--- src/rtl/riscv_pkg.sv ---
// Shared constants and types for the RISC-V fetch/decode slice.
//   XLEN_DEFAULT     - datapath / PC width
//   RESET_PC_DEFAULT - PC value after reset
//   NOP_INSTR        - bubble instruction, addi x0,x0,0
//   if_id_t          - contents of the IF/ID pipeline register
package riscv_pkg;

  localparam int XLEN_DEFAULT = 32;
  localparam logic [XLEN_DEFAULT-1:0] RESET_PC_DEFAULT = 32'h0000_0000;
  localparam logic [31:0] NOP_INSTR = 32'h0000_0013;

  typedef struct packed {
    logic [31:0]             instr;
    logic [XLEN_DEFAULT-1:0] pc;
    logic [XLEN_DEFAULT-1:0] pc_plus4;
    logic                    valid;
  } if_id_t;

endpackage

--- src/rtl/fetch_decode_stage_if.sv ---
// Signal bundle between the fetch/decode stage and the rest of the core
// (hazard unit, Execute redirect, instruction memory, ID/EX register).
//   slave  : the fetch_decode_stage side
//   master : the core / testbench side
// With FETCH_PERF_CNT_EN defined the bundle also carries the
// StallCntF / FlushCntD performance counters.
interface fetch_decode_stage_if #(
  parameter int XLEN = riscv_pkg::XLEN_DEFAULT
) ();

  logic            StallF;
  logic            StallD;
  logic            FlushD;
  logic            PCSrcE;
  logic [XLEN-1:0] PCTargetE;
  logic [XLEN-1:0] PCF;
  logic [31:0]     InstrF;
  logic [31:0]     InstrD;
  logic [XLEN-1:0] PCD;
  logic [XLEN-1:0] PCPlus4D;
  logic            ValidD;
`ifdef FETCH_PERF_CNT_EN
  logic [31:0]     StallCntF;
  logic [31:0]     FlushCntD;
`endif

  modport slave (
    input  StallF, StallD, FlushD, PCSrcE, PCTargetE, InstrF,
    output PCF, InstrD, PCD, PCPlus4D, ValidD
`ifdef FETCH_PERF_CNT_EN
    , output StallCntF, FlushCntD
`endif
  );

  modport master (
    output StallF, StallD, FlushD, PCSrcE, PCTargetE, InstrF,
    input  PCF, InstrD, PCD, PCPlus4D, ValidD
`ifdef FETCH_PERF_CNT_EN
    , input StallCntF, FlushCntD
`endif
  );

endinterface

--- src/rtl/fetch_decode_stage_if_id_reg.sv ---
// IF/ID pipeline register.
//   clk, rst_n : clock, async active-low reset (resets to a bubble)
//   stall      : hold current contents
//   flush      : load a bubble; wins over stall
//   d_in       : fetch-side {instr, pc, pc_plus4, valid}
//   d_out      : decode-side registered contents
module if_id_reg #(
  parameter logic [31:0] NOP_INSTR = riscv_pkg::NOP_INSTR
) (
  input  logic              clk,
  input  logic              rst_n,
  input  logic              stall,
  input  logic              flush,
  input  riscv_pkg::if_id_t d_in,
  output riscv_pkg::if_id_t d_out
);

  import riscv_pkg::*;

  if_id_t if_id_d, if_id_q;
  if_id_t bubble;

  always_comb begin
    bubble          = '0;
    bubble.instr    = NOP_INSTR;
  end

  always_comb begin
    if_id_d = if_id_q;
    if (flush) begin
      if_id_d = bubble;
    end else if (!stall) begin
      if_id_d = d_in;
    end
  end

  always_ff @(posedge clk or negedge rst_n) begin
    if (!rst_n) begin
      if_id_q <= bubble;
    end else begin
      if_id_q <= if_id_d;
    end
  end

  assign d_out = if_id_q;

endmodule

--- src/rtl/fetch_decode_stage.sv ---
// Fetch stage plus IF/ID register of the 5-stage RISC-V core.
// Holds the PC, forms PC+4, picks the next PC (redirect > stall > PC+4)
// and registers the fetched instruction into the Decode-stage signals.
//   clk, rst_n : clock, async active-low reset
//   bus        : fetch_decode_stage_if.slave (hazard controls, redirect,
//                instruction memory address/data, Decode outputs)
// Optional macro FETCH_PERF_CNT_EN adds StallCntF / FlushCntD counters.
// XLEN must equal riscv_pkg::XLEN_DEFAULT because if_id_t is fixed-width.
module fetch_decode_stage #(
  parameter int              XLEN      = riscv_pkg::XLEN_DEFAULT,
  parameter logic [XLEN-1:0] RESET_PC  = riscv_pkg::RESET_PC_DEFAULT,
  parameter logic [31:0]     NOP_INSTR = riscv_pkg::NOP_INSTR
) (
  input logic                 clk,
  input logic                 rst_n,
  fetch_decode_stage_if.slave bus
);

  import riscv_pkg::*;

  logic [XLEN-1:0] pc_d, pc_q;
  logic [XLEN-1:0] pc_plus4;
  if_id_t          if_id_in, if_id_out;

  // Wraps silently at the top of the address space.
  assign pc_plus4 = pc_q + XLEN'(4);

  // Redirect beats stall so a taken branch is never dropped.
  always_comb begin
    pc_d = pc_plus4;
    if (bus.PCSrcE) begin
      pc_d = bus.PCTargetE;
    end else if (bus.StallF) begin
      pc_d = pc_q;
    end
  end

  always_ff @(posedge clk or negedge rst_n) begin
    if (!rst_n) begin
      pc_q <= RESET_PC;
    end else begin
      pc_q <= pc_d;
    end
  end

  always_comb begin
    if_id_in          = '0;
    if_id_in.instr    = bus.InstrF;
    if_id_in.pc       = pc_q;
    if_id_in.pc_plus4 = pc_plus4;
    if_id_in.valid    = 1'b1;
  end

  if_id_reg #(
    .NOP_INSTR (NOP_INSTR)
  ) u_if_id_reg (
    .clk   (clk),
    .rst_n (rst_n),
    .stall (bus.StallD),
    .flush (bus.FlushD),
    .d_in  (if_id_in),
    .d_out (if_id_out)
  );

  assign bus.PCF      = pc_q;
  assign bus.InstrD   = if_id_out.instr;
  assign bus.PCD      = if_id_out.pc;
  assign bus.PCPlus4D = if_id_out.pc_plus4;
  assign bus.ValidD   = if_id_out.valid;

`ifdef FETCH_PERF_CNT_EN
  logic [31:0] stall_cnt_d, stall_cnt_q;
  logic [31:0] flush_cnt_d, flush_cnt_q;

  // A stall cycle that is overridden by a redirect is not a lost cycle.
  always_comb begin
    stall_cnt_d = stall_cnt_q;
    flush_cnt_d = flush_cnt_q;
    if (bus.StallF && !bus.PCSrcE) begin
      stall_cnt_d = stall_cnt_q + 32'd1;
    end
    if (bus.FlushD) begin
      flush_cnt_d = flush_cnt_q + 32'd1;
    end
  end

  always_ff @(posedge clk or negedge rst_n) begin
    if (!rst_n) begin
      stall_cnt_q <= '0;
      flush_cnt_q <= '0;
    end else begin
      stall_cnt_q <= stall_cnt_d;
      flush_cnt_q <= flush_cnt_d;
    end
  end

  assign bus.StallCntF = stall_cnt_q;
  assign bus.FlushCntD = flush_cnt_q;
`endif

endmodule

--- src/flat_wrapper.sv ---
// flat-port wrapper written by rule: the top's interface ports become plain ports
module fetch_decode_stage_flat import riscv_pkg::*;
#(
  parameter int              XLEN      = riscv_pkg::XLEN_DEFAULT,
  parameter logic [XLEN-1:0] RESET_PC  = riscv_pkg::RESET_PC_DEFAULT,
  parameter logic [31:0]     NOP_INSTR = riscv_pkg::NOP_INSTR
)
  (clk, rst_n, bus_StallF, bus_StallD, bus_FlushD, bus_PCSrcE, bus_PCTargetE, bus_InstrF, bus_PCF, bus_InstrD, bus_PCD, bus_PCPlus4D, bus_ValidD);
  fetch_decode_stage_if #(.XLEN(XLEN)) bus_i ();
  input logic clk;
  input logic rst_n;
  input wire logic [$bits(bus_i.StallF)-1:0] bus_StallF;
  input wire logic [$bits(bus_i.StallD)-1:0] bus_StallD;
  input wire logic [$bits(bus_i.FlushD)-1:0] bus_FlushD;
  input wire logic [$bits(bus_i.PCSrcE)-1:0] bus_PCSrcE;
  input wire logic [$bits(bus_i.PCTargetE)-1:0] bus_PCTargetE;
  input wire logic [$bits(bus_i.InstrF)-1:0] bus_InstrF;
  output wire logic [$bits(bus_i.PCF)-1:0] bus_PCF;
  output wire logic [$bits(bus_i.InstrD)-1:0] bus_InstrD;
  output wire logic [$bits(bus_i.PCD)-1:0] bus_PCD;
  output wire logic [$bits(bus_i.PCPlus4D)-1:0] bus_PCPlus4D;
  output wire logic [$bits(bus_i.ValidD)-1:0] bus_ValidD;
  assign bus_i.StallF = bus_StallF;
  assign bus_i.StallD = bus_StallD;
  assign bus_i.FlushD = bus_FlushD;
  assign bus_i.PCSrcE = bus_PCSrcE;
  assign bus_i.PCTargetE = bus_PCTargetE;
  assign bus_i.InstrF = bus_InstrF;
  assign bus_PCF = bus_i.PCF;
  assign bus_InstrD = bus_i.InstrD;
  assign bus_PCD = bus_i.PCD;
  assign bus_PCPlus4D = bus_i.PCPlus4D;
  assign bus_ValidD = bus_i.ValidD;
  fetch_decode_stage #(.XLEN(XLEN), .RESET_PC(RESET_PC), .NOP_INSTR(NOP_INSTR)) u_core (.clk(clk), .rst_n(rst_n), .bus(bus_i));
endmodule
--- config.mk ---
export PLATFORM = asap7
export DESIGN_NAME = fetch_decode_stage_flat
export DESIGN_NICKNAME = d
export VERILOG_FILES = /design/src/rtl/riscv_pkg.sv /design/src/rtl/fetch_decode_stage_if.sv /design/src/rtl/fetch_decode_stage_if_id_reg.sv /design/src/rtl/fetch_decode_stage.sv /design/src/flat_wrapper.sv
export SDC_FILE = /design/constraint.sdc
export NUM_CORES = 1
export LEC_CHECK = 0
export BUFFER_PORTS_ARGS = -buffer_cell BUFx3_ASAP7_75t_R
export CORE_ASPECT_RATIO = 1.25
export CORE_MARGIN = 1
export CORE_UTILIZATION = 55
export CORNER = TC
export CTS_CLUSTER_SIZE = 14
export DETAILED_ROUTE_END_ITERATION = 10
export PLACE_DENSITY = 0.83
export SYNTH_ARGS = -nofsm -noshare
export SYNTH_HDL_FRONTEND = slang
export SYNTH_SLANG_ARGS = --single-unit
--- constraint.sdc ---
# times in ps, capacitances in fF
create_clock -name clk -period 400 [get_ports clk]
set_clock_uncertainty 15 [all_clocks]
set_input_delay 80 -clock clk [delete_from_list [all_inputs] [get_ports clk]]
set_output_delay 80 -clock clk [all_outputs]
set_load 10 [all_outputs]
==> After elaboration in Yosys (flattened, before gate mapping) <==
Index checks and enable logic that the tools add are counted.
{ "classes": {"n_div": 0, "shifts": 0, "bitwise_logic": 0, "n_eq_ne": 2, "n_reduce_logical": 0, "n_addsub": 1, "order_cmp": 0, "mux": 4, "multipliers": 0} }
{ "op_table": {"columns": ["cell", "n"], "rows": [
  ["$mux W97", 2],
  ["$mux W32", 2],
  ["$add A32 B3 Y32 const B", 1],
  ["$ne A2 B1 Y1 const B", 2]
]} }
{ "word_totals": {"in_bits": 70, "regBits": 129, "mem_bits_rw": 0, "mem_bits_ro": 0, "latchBits": 0, "memories": 0} }

==> Depth between registers and ports, before layout <==
Gate-level depths: netlist (run 1).
{ "logic_depth": {"depth_word": 3, "depth_mapped": 7, "depth_no_buf": 5} }

==> Cells and area by module <==
A second synthesis (run 1) with hierarchy kept.
{ "unflattened": {"hier_cells": 786, "hier_area_um2": 107.411} }
{ "modules_own_cells": {"columns": ["mod", "n_inst", "seq_area_each_um2", "cells_each", "area_each_um2"], "rows": [
  ["if_id_reg", 1, 36.771, 519, 72.987],
  ["fetch_decode_stage", 1, 12.131, 267, 34.423]
]} }

==> Worst setup path before layout (run 1) <==
OpenSTA, ideal clock, no wires.
{ "synth_path": {"kind": "flip-flop to flip-flop", "from": "register u_core.pc_q[3], in the netlist u_core.bus.PCF[3]", "to": "register u_core.pc_q[10], in the netlist u_core.bus.PCF[10]", "setup_ps": 8.4, "stages_incl_launch_ff": 7, "period_less_slack_ps": 324.3, "required_ps": 376.6, "path_slack_ps": 75.7, "path_buffers": 1, "arrival_ps": 300.9, "path_cell_list": "DFFASRHQNx1 -> OR4x1 -> BUFx6f -> OR4x1 -> OR3x1 -> OA211x2 -> AO21x2"} }
{ "synth_between": {"elab_chain_cells": 3} }
{ "synth_lines": {"columns": ["element", "line", "rtl"], "rows": [
  ["start, declared", "fetch_decode_stage.sv:21", "logic [XLEN-1:0] pc_d, pc_q;"],
  ["start signal, assigned", "fetch_decode_stage.sv:42", "pc_q <= pc_d;"],
  ["$add A32 B3 Y32", "fetch_decode_stage.sv:26", "assign pc_plus4 = pc_q + XLEN'(4);"],
  ["$mux W32", "fetch_decode_stage.sv:33", "end else if (bus.StallF) begin"],
  ["$mux W32", "fetch_decode_stage.sv:31", "if (bus.PCSrcE) begin"]
]} }
Every way passes these cells. The select of a mux whose other input is x is not followed.
A chain may end at the register's enable or synchronous reset.

==> Worst setup path in the final report (run 1) <==
{ "layout_path": {"from": "register u_core.pc_q[4], in the netlist u_core.bus.PCF[4]", "to": "register u_core.pc_q[10], in the netlist u_core.bus.PCF[10]"} }
Same word-level chain as after synthesis.

==> impl_metrics.yaml, run 1 <==
synthesis:
  ys_warn_count: 1
  yosys.area.top_type: "DFFASRHQNx1"
  synth_top_area_share: 0.4830
  ys_seq_elements: 127
  synthArstFlopShare: 1.000
  avgSynthCellArea_um2: 0.1365
  ys_top_cells_by_area: "DFFASRHQNx1, AND2x2, AO21x1, INVx1, OA211x2"
  synthFlopType: "DFFASRHQNx1"
  synth_cell_type_count: 35
  synth.cell_area_um2: 99.67
  synth_common_cells: "INVx1, DFFASRHQNx1, AND2x2"
  netlist_instances: 730
  seq_area_frac_synth: 0.4830
  synth_most_common_cell: "INVx1"
cts:
  holdBufCountCts: 8
  numCtsBuffers: 17
  clk_pin_slew_ps: 15
  cts.sinks: 127
  postCtsSetupBuffers: 0
  cts_resized: 0
  tritoncts: "done"
  root_buffer: "BUFx4"
  cts_max_level: 4
  clk_latency_ps: 84
  clk_path_buf_depth: 2
detailed_routing:
  dr_total_vias: 7842
  drt-initial-drc-count: 229
  drc: 0
  wl_m2_um: 754
  firstDrtPassIters: 3
  drt_wl_total_mm: 2.336
  drtAntennaViolNets: 0
  m4WireLength_um: 306
  vias_per_cell: 6.635
  wl_m3_mm: 1.169
  wl_per_cell_um: 1.976
die:
  initial_core_util: 0.5599
  rows: 55
  die_h_um: 17.05
  ios: 199
  die_area_um2: 239.4
  core_area_um2: 178.0
  die_w_um: 14.04
hold_path:
  hold_depth: 2
  hp-start: "bus_PCTargetE[26]"
  hp-class: "in -> reg"
  min_to: "u_core.bus.PCF[26]$_DFFE_PN0P_"
power_and_ir_drop:
  power_w: 0.001010
  p_leak_nw: 96.00
  p_per_area_mw_per_mm2: 7772
  vdd_ir_drop_max_mv: 2.622
global_routing:
  grt_start_max_net_pins: 62
  grt_pass1_vias: 7398
  grt_use_total: 0.1218
  grt_overflow: 0
  grt_pass1_wl_mm: 3.712
sta:
  slew_viol_final: 0
  min_period_over_period: 0.8906
  fin_setup_tns_ps: 0
  fin_crit_ps: 356.2
  clock.fmax_mhz: 2807
  rsz0062_at_grt: "false"
  setup_violations: 0
  slew_headroom: 0.4167
  worst_pin_slew_ps: 186.7
  hold_slack_ps: 7.476
  finalHoldViolations: 0
placement:
  port_buffers: 198
  dp.cells: 1135
  place_area_um2: 123.8
  place_congestion: 0.5639
  hpwl_mm: 1.730
setup_path:
  required_ps: 460
  r2r_end: "u_core.bus.PCF[10]$_DFFE_PN0P_"
  r2r_start: "u_core.bus.PCF[4]$_DFFE_PN0P_"
  path_class: "reg -> reg"
  cp_max_fo: 7
  reg2regPathDepth: 6
  rrSetupSlack_ps: 44
  critPathLaunchType: "flop"
  cp_data_arrival_time_ps: 416
  worstSetupEndpointType: "flop"
job:
  cap_violations: 0
final_layout:
  stdcell_count: 1182
  antenna_cells: 0
  drive_gt1_frac: 0.4114
  nets: 1129
  stdcell_area_um2: 129.9
  area_delta_synth_final_pct: 30.34
outcome:
  status: "completed"
[metal layers]
metal | part of all wire | global-route usage
M2 | 0.32 | 0.2682
M3 | 0.50 | 0.2522
M4 | 0.13 | 0.03815
M5 | 0.045 | 0.03872
M6 | 0 | 0
M7 | 0 | 0
[flip-flops by register name, indices dropped and copies added (netlist names)]
register                  flops
u_core.bus.PCF               32
u_core.u_if_id_reg.d_out     95
[critical path, stage by stage (launching register included)]
cell and delay (ps):
DFFASRHQNx1 74, OR4x1 62, BUFx3 35, OR4x1 51, OR3x1 46, OA211x2 38, AO21x2 26
[cell usage in the layout, fill, tap and decap left out, drive strengths merged]
| cell type | count |
|---|---|
| AO221 | 6 |
| XOR2 | 2 |
| AND3 | 14 |
| OA211 | 40 |
| NAND3 | 1 |
| OA22 | 2 |
| OA21 | 11 |
| NAND2 | 48 |
| TIEHI | 127 |
| AOI21 | 1 |
| AND5 | 2 |
| AND4 | 4 |
| OR3 | 29 |
| OR4 | 22 |
| OAI21 | 8 |
| AOI211 | 1 |
| OA31 | 1 |
| OR2 | 13 |
| AO21 | 72 |
| INV | 148 |
| NOR2 | 13 |
| AO31 | 2 |
| AO22 | 2 |
| OR5 | 5 |
| DFFASRHQN | 127 |
| OAI22 | 1 |
| XNOR2 | 15 |
| NOR3 | 4 |
| BUF | 256 |
| AO32 | 9 |
| AND2 | 85 |
| AOI221 | 1 |
[worst max-delay path by stage]
stage | startpoint | to | slack, ps | cells past startpoint
4_1_cts | u_core.bus.PCF[4]$_DFFE_PN0P_ | u_core.bus.PCF[10]$_DFFE_PN0P_ | 46 | 6
5_1_grt | u_core.bus.PCF[4]$_DFFE_PN0P_ | u_core.bus.PCF[10]$_DFFE_PN0P_ | 38 | 6
6_report | u_core.bus.PCF[4]$_DFFE_PN0P_ | u_core.bus.PCF[10]$_DFFE_PN0P_ | 44 | 6
3_3_place_gp | u_core.bus.PCF[4]$_DFFE_PN0P_ | u_core.bus.PCF[10]$_DFFE_PN0P_ | 53 | 6
2_1_floorplan | u_core.bus.PCF[3]$_DFFE_PN0P_ | u_core.bus.PCF[10]$_DFFE_PN0P_ | 76 | 6
3_5_place_dp | u_core.bus.PCF[4]$_DFFE_PN0P_ | u_core.bus.PCF[10]$_DFFE_PN0P_ | 50 | 6
[kinds of logic (layout without fill, tap and decap cells)]
logic type | Yosys count | after routing | synth area share
AO/OA/AOI/OAI | 157 | 157 | 0.1690
other | 1 | 127 | 0.0004389
buffers and inverters | 188 | 404 | 0.1001
XOR/XNOR | 17 | 17 | 0.02736
AND/OR/NAND/NOR | 240 | 240 | 0.2202
flip-flops | 127 | 127 | 0.4830
[area by class of cell]
cell class,count,area (um^2)
Fill cell,942,48.11
Clock inverter,11,0.9769
Clock buffer,21,4.024
Inverter,137,6.022
Timing Repair Buffer,235,20.47
Sequential cell,127,48.14
Multi-Input combinational cell,414,41.51
Tap cell,110,3.208
Tie cell,127,5.555
[power by group]
part / switching [W] / total [W] / internal [W] / leakage (nW)
Sequential: 0.0000212 / 0.000317 / 0.000296 / 20.5
Clock: 0.000164 / 0.000383 / 0.000219 / 7.10
Combinational: 0.000198 / 0.000310 / 0.000112 / 68.4
Total: 0.000383 / 0.00101 / 0.000627 / 96.0
[metrics by stage]
step / util / setup slack (ps)
2_1_floorplan: - / 75.70
3_3_place_gp: 0.6955 / 53.32
3_5_place_dp: 0.6955 / 50.09
4_1_cts: 0.7269 / 46.32
5_1_grt: 0.7297 / 38.44
6_report: 0.7297 / 43.76
Power figures use the tool's default switching activity.
==> run 2: changes to the inputs <==
--- a/config.mk
+++ b/config.mk
@@ -8,11 +8,12 @@
 export BUFFER_PORTS_ARGS = -buffer_cell BUFx3_ASAP7_75t_R
 export CORE_ASPECT_RATIO = 1.25
 export CORE_MARGIN = 1
-export CORE_UTILIZATION = 55
+export CORE_UTILIZATION = 56
 export CORNER = TC
+export CTS_BUF_LIST = BUFx4_ASAP7_75t_R BUFx8_ASAP7_75t_R
 export CTS_CLUSTER_SIZE = 14
 export DETAILED_ROUTE_END_ITERATION = 10
-export PLACE_DENSITY = 0.83
+export PLACE_DENSITY = 0.84
 export SYNTH_ARGS = -nofsm -noshare
 export SYNTH_HDL_FRONTEND = slang
 export SYNTH_SLANG_ARGS = --single-unit
==> run 2 against run 1 <==
Compared with the run above:
- routed wire length decreased by 1.7%
- cell count is 1.5% lower
- first-iteration DRC count up 8.3%
- non-clock buffer count decreased by 16
- worst setup slack worse by 12 ps
- sequential share of layout area increased by 0.51 points
- largest cell class unchanged
- core utilization is 1.0 points higher
- combinational power about the same
- register-to-register slack worse by 12 ps
==> impl_metrics.yaml, run 2 (same netlist as run 1, synthesis figures left out) <==
cts:
  clk_latency_ps: 78
  cts_resized: 0
  root_buffer: "BUFx4"
  tritoncts: "done"
  postCtsSetupBuffers: 0
  cts.sinks: 127
  clk_pin_slew_ps: 18
  clk_path_buf_depth: 2
  holdBufCountCts: 0
  cts_max_level: 4
  numCtsBuffers: 17
hold_path:
  hp-class: "in -> async"
detailed_routing:
  drt-initial-drc-count: 248
  dr_total_vias: 7752
  firstDrtPassIters: 4
  m4WireLength_um: 281
  drtAntennaViolNets: 0
  wl_per_cell_um: 1.973
  vias_per_cell: 6.660
  wl_m2_um: 779
  drc: 0
  drt_wl_total_mm: 2.297
  wl_m3_mm: 1.134
setup_path:
  rrSetupSlack_ps: 32
  path_class: "reg -> reg"
  reg2regPathDepth: 6
  path_cells: "OR4x1, OR3x1, BUFx3, OR4x1, XNOR2x2, AO21x1"
  worst-path-buf-inv: 1
  crit_cells: 6
  path_common_cell: "OR4x1"
  worstSetupEndpointType: "flop"
  setup.worst_path.start: "u_core.bus.PCF[7]$_DFFE_PN0P_"
  cp_data_arrival_time_ps: 412
  r2r_start: "u_core.bus.PCF[7]$_DFFE_PN0P_"
  r2r_end: "u_core.bus.PCF[31]$_DFFE_PN0P_"
  cp_max_fo: 12
  critPathCapture: "u_core.bus.PCF[31]$_DFFE_PN0P_"
  crit_slowest_cell: "DFFASRHQNx1"
  critPathLaunchType: "flop"
  required_ps: 444
  max_stage_delay_ps: 76
  critical_path.top_delay_family: "simple AND/OR/NAND/NOR gates"
die:
  initial_core_util: 0.5754
  core_area_um2: 173.2
  die_area_um2: 235.7
  die_h_um: 16.92
  ios: 199
  rows: 54
  die_w_um: 13.93
final_layout:
  layout_common_cells: "BUFx3, INVx1, DFFASRHQNx1, TIEHIx1, AND2x2"
  antenna_cells: 0
  area_delta_synth_final_pct: 28.58
  nets: 1113
  final_common_cell: "BUFx3"
  largest_reg_flops: 95
  drive_gt1_frac: 0.4025
  stdcell_count: 1164
global_routing:
  grt_pass1_vias: 7149
  grt_pass1_wl_mm: 3.596
  grt_start_max_net_pins: 69
  grt_use_total: 0.1197
  grt_overflow: 0
power_and_ir_drop:
  p_comb_frac: 0.324
  vdd_ir_drop_max_mv: 2.656
  p_int_w: 0.0005717
  p_per_area_mw_per_mm2: 7392
  p_leak_nw: 93.81
  p_sw_w: 0.0003755
  p_clk_frac: 0.341
  seqPwrFrac: 0.334
  switching_share: 0.3964
placement:
  dp.cells: 1131
  hpwl_mm: 1.670
  place_congestion: 0.5615
  port_buffers: 198
sta:
  finalHoldViolations: 0
  fin_crit_ps: 368.3
  rsz0062_at_grt: "false"
  setup_violations: 0
  fin_setup_tns_ps: 0
  clock.fmax_mhz: 2715
  slew_headroom: 0.4474
  slew_viol_final: 0
  worst_pin_slew_ps: 176.8
  min_period_over_period: 0.9207
job:
  cap_violations: 0
outcome:
  status: "completed"
-- run 2: worst min-delay path by stage --
stage                                                         from                                        to  slack (ps)
after detailed placement  u_core.u_if_id_reg.d_out[19]$_DFFE_PN0P_  u_core.u_if_id_reg.d_out[19]$_DFFE_PN0P_          43
final                                                        rst_n  u_core.u_if_id_reg.d_out[11]$_DFFE_PN0P_           2
after CTS                                        bus_PCTargetE[16]            u_core.bus.PCF[16]$_DFFE_PN0P_           3
after global placement    u_core.u_if_id_reg.d_out[19]$_DFFE_PN0P_  u_core.u_if_id_reg.d_out[19]$_DFFE_PN0P_          43
after global routing                             bus_PCTargetE[15]            u_core.bus.PCF[15]$_DFFE_PN0P_         0.5
after floorplan                                              rst_n  u_core.u_if_id_reg.d_out[65]$_DFFE_PN1P_          38
-- run 2: layout make-up --
cell class,instances,area (um^2)
fillers,929,45.05
flip-flops and latches,127,48.14
well taps,108,3.149
tie cells,127,5.555
inverters,137,6.022
clock buffers,19,3.178
clock inverters,13,1.094
repair buffers,219,19.51
multi-input cells,414,41.51
-- run 2: through the flow --
| stage | power [W] | worst slack [ps] | hold slack, ps | util | area (um^2) |
|---|---|---|---|---|---|
| floorplan | 0.0005475 | 75.70 | 38.33 | - | 105.2 |
| global placement | 0.0006268 | 41.16 | 43.18 | 0.7148 | 123.8 |
| detailed placement | 0.0006291 | 36.98 | 42.91 | 0.7148 | 123.8 |
| CTS | 0.0009501 | 34.23 | 3.148 | 0.7395 | 128.1 |
| global route | 0.0009737 | 23.37 | 0.4675 | 0.7399 | 128.2 |
| finish | 0.0009473 | 31.72 | 2.215 | 0.7399 | 128.2 |
-- run 2: power by group through the flow --
stage               registers [W]  clock network, W  logic, W
detailed placement       0.000322                 0  0.000307
global placement         0.000322                 0  0.000305
global route             0.000318          0.000338  0.000318
floorplan                0.000320                 0  0.000228
finish                   0.000317          0.000323  0.000307
CTS                      0.000316          0.000326  0.000307
-- run 2: layer usage --
layer	share of wire	global-route usage	vias up
M1	-	-	2870
M2	0.34	0.2635	4140
M3	0.49	0.2464	624
M4	0.12	0.03658	118
M5	0.044	0.04118	0
M6	0	0	0
M7	0	0	-
==> run 3: changes to the inputs <==
--- a/config.mk
+++ b/config.mk
@@ -8,12 +8,12 @@
 export BUFFER_PORTS_ARGS = -buffer_cell BUFx3_ASAP7_75t_R
 export CORE_ASPECT_RATIO = 1.25
 export CORE_MARGIN = 1
-export CORE_UTILIZATION = 56
+export CORE_UTILIZATION = 30
 export CORNER = TC
 export CTS_BUF_LIST = BUFx4_ASAP7_75t_R BUFx8_ASAP7_75t_R
 export CTS_CLUSTER_SIZE = 14
 export DETAILED_ROUTE_END_ITERATION = 10
-export PLACE_DENSITY = 0.84
+export RECOVER_POWER = 25
 export SYNTH_ARGS = -nofsm -noshare
 export SYNTH_HDL_FRONTEND = slang
 export SYNTH_SLANG_ARGS = --single-unit
==> constraint.sdc (replaced) <==
# times in ps, capacitances in fF
create_clock -name clk -period 350 [get_ports clk]
set_clock_uncertainty 15 [all_clocks]
set_input_delay 70 -clock clk [delete_from_list [all_inputs] [get_ports clk]]
set_output_delay 70 -clock clk [all_outputs]
set_load 10 [all_outputs]
==> run 3 against run 2 <==
Compared with the run above:
- maximum frequency grew 10%
- worst setup slack worse by 16 ps
- power is 19% higher
- sequential power increased by 12%
- combinational power is 21% higher
- via count increased by 3.2%
- register-to-register slack lost 16 ps
- largest cell class unchanged
- largest power group unchanged
- highest routed layer unchanged
==> impl_metrics.yaml, run 3 (same netlist as run 1, synthesis figures left out) <==
outcome:
  status: "completed"
sta:
  finalHoldViolations: 0
  setup_violations: 0
  min_period_over_period: 0.9559
  slew_headroom: 0.4033
  slew_viol_final: 0
  clock.fmax_mhz: 2989
  rsz0062_at_grt: "false"
  fin_crit_ps: 334.6
  fin_setup_tns_ps: 0
  worst_pin_slew_ps: 191.0
final_layout:
  largest_reg_flops: 95
  layout_common_cells: "BUFx3, INVx1, DFFASRHQNx1, TIEHIx1, AND2x2"
  stdcell_count: 1250
  drive_gt1_frac: 0.4273
  nets: 1157
  antenna_cells: 0
  area_delta_synth_final_pct: 33.83
  final_common_cell: "BUFx3"
setup_path:
  crit_slowest_cell: "DFFASRHQNx1"
  path_common_cell: "OR4x1"
  r2r_start: "u_core.bus.PCF[17]$_DFFE_PN0P_"
  cp_data_arrival_time_ps: 379
  required_ps: 394
  setup.worst_path.start: "u_core.bus.PCF[17]$_DFFE_PN0P_"
  worstSetupEndpointType: "flop"
  worst-path-buf-inv: 0
  max_stage_delay_ps: 82
  critPathLaunchType: "flop"
  path_cells: "OR4x1, OR4x1, OR2x2, OR5x1, NAND3x1"
  critical_path.top_delay_family: "simple AND/OR/NAND/NOR gates"
  path_class: "reg -> reg"
  cp_max_fo: 7
cts:
  postCtsSetupBuffers: 0
  clk_latency_ps: 82
  cts_max_level: 4
  root_buffer: "BUFx4"
  clk_path_buf_depth: 2
  tritoncts: "done"
  clk_pin_slew_ps: 20
  cts.sinks: 127
  numCtsBuffers: 17
detailed_routing:
  drc: 0
  vias_per_cell: 6.398
  wl_per_cell_um: 2.176
  drt-initial-drc-count: 148
  wl_m2_mm: 1.052
  firstDrtPassIters: 4
  drt_wl_total_mm: 2.720
  drtAntennaViolNets: 0
  m4WireLength_um: 240
  dr_total_vias: 7997
  wl_m3_mm: 1.341
global_routing:
  grt_use_total: 0.07991
  grt_overflow: 0
  grt_pass1_vias: 7383
  grt_start_max_net_pins: 52
  grt_pass1_wl_mm: 4.091
placement:
  place_congestion: 0.5615
  hpwl_mm: 1.972
  port_buffers: 198
  dp.cells: 1199
die:
  core_area_um2: 329.1
  die_w_um: 18.30
  die_area_um2: 409.6
  initial_core_util: 0.3028
  rows: 75
  die_h_um: 22.38
  ios: 199
hold_path:
  hp-class: "in -> reg"
  hp-start: "bus_PCTargetE[0]"
power_and_ir_drop:
  vdd_ir_drop_max_mv: 2.174
  power_w: 0.001126
  p_leak_nw: 98.26
  p_per_area_mw_per_mm2: 8438
job:
  cap_violations: 0
[run 3: cell count changes in the layout (fill, tap and decap cells not counted), sizes merged]
cell	before	now
CKINVDC	0	2
BUF	238	280
[run 3: final cells by class]
cell class	count	area [um^2]
tap	150	4.374
sequential	127	48.14
timing repair buffer	263	22.83
clock inverter	15	2.041
multi-input combinational	414	41.52
fill	1747	195.8
clock buffer	17	2.901
tie	127	5.555
inverter	137	6.022
[run 3: through the flow]
| stage | worst slack (ps) | hold slack, ps | util | area [um^2] |
|---|---|---|---|---|
| after detailed placement | 8.517 | 42.87 | 0.3866 | 127.3 |
| after CTS | 6.262 | 0.8582 | 0.4056 | 133.5 |
| after global routing | 7.827 | 0.2333 | 0.4053 | 133.4 |
| final | 15.45 | 5.857 | 0.4053 | 133.4 |
| after floorplan | 25.70 | 28.33 | - | 105.2 |
| after global placement | 14.29 | 44.07 | 0.3866 | 127.3 |
[run 3: final timing paths]
check,end,slack [ps],depth (start not counted)
max,u_core.u_if_id_reg.d_out[31]$_DFFE_PN0P_,15,5
min,u_core.bus.PCF[0]$_DFFE_PN0P_,6,3
max reg2reg,u_core.u_if_id_reg.d_out[31]$_DFFE_PN0P_,15,5
min reg2reg,u_core.u_if_id_reg.d_out[19]$_DFFE_PN0P_,42,1
max in group asynchronous,u_core.u_if_id_reg.d_out[15]$_DFFE_PN0P_,151,3
min in group asynchronous,u_core.u_if_id_reg.d_out[75]$_DFFE_PN0P_,17,2
[run 3: routing by layer]
metal  vias to the layer above  part of all wire  global-route usage
M1                        2958                 -                   -
M2                        4423              0.39              0.1765
M3                         510              0.49              0.1641
M4                         106             0.088             0.02851
M5                           0             0.031             0.02139
M6                           0                 0                   0
M7                           -                 0                   0
[run 3: report_power, final]
group	switching, W	internal (W)	total [W]
clock	0.000213	0.000187	0.000400
combinational	0.000236	0.000135	0.000370
sequential	0.0000185	0.000337	0.000356
[run 3: repair_timing]
| action | in CTS | in global routing |
|---|---|---|
| hold buffers | 18 | 1 |
| hold endpoints to repair | 48 | 1 |
| setup endpoints to repair | 0 | 1 |
| resized for setup | 0 | 1 |
[run 3: worst register-to-register path, stage by stage (launching register included)]
cell,delay (ps)
DFFASRHQNx1,82
OR4x1,57
OR4x1,54
OR2x2,36
OR5x1,52
NAND3x1,18
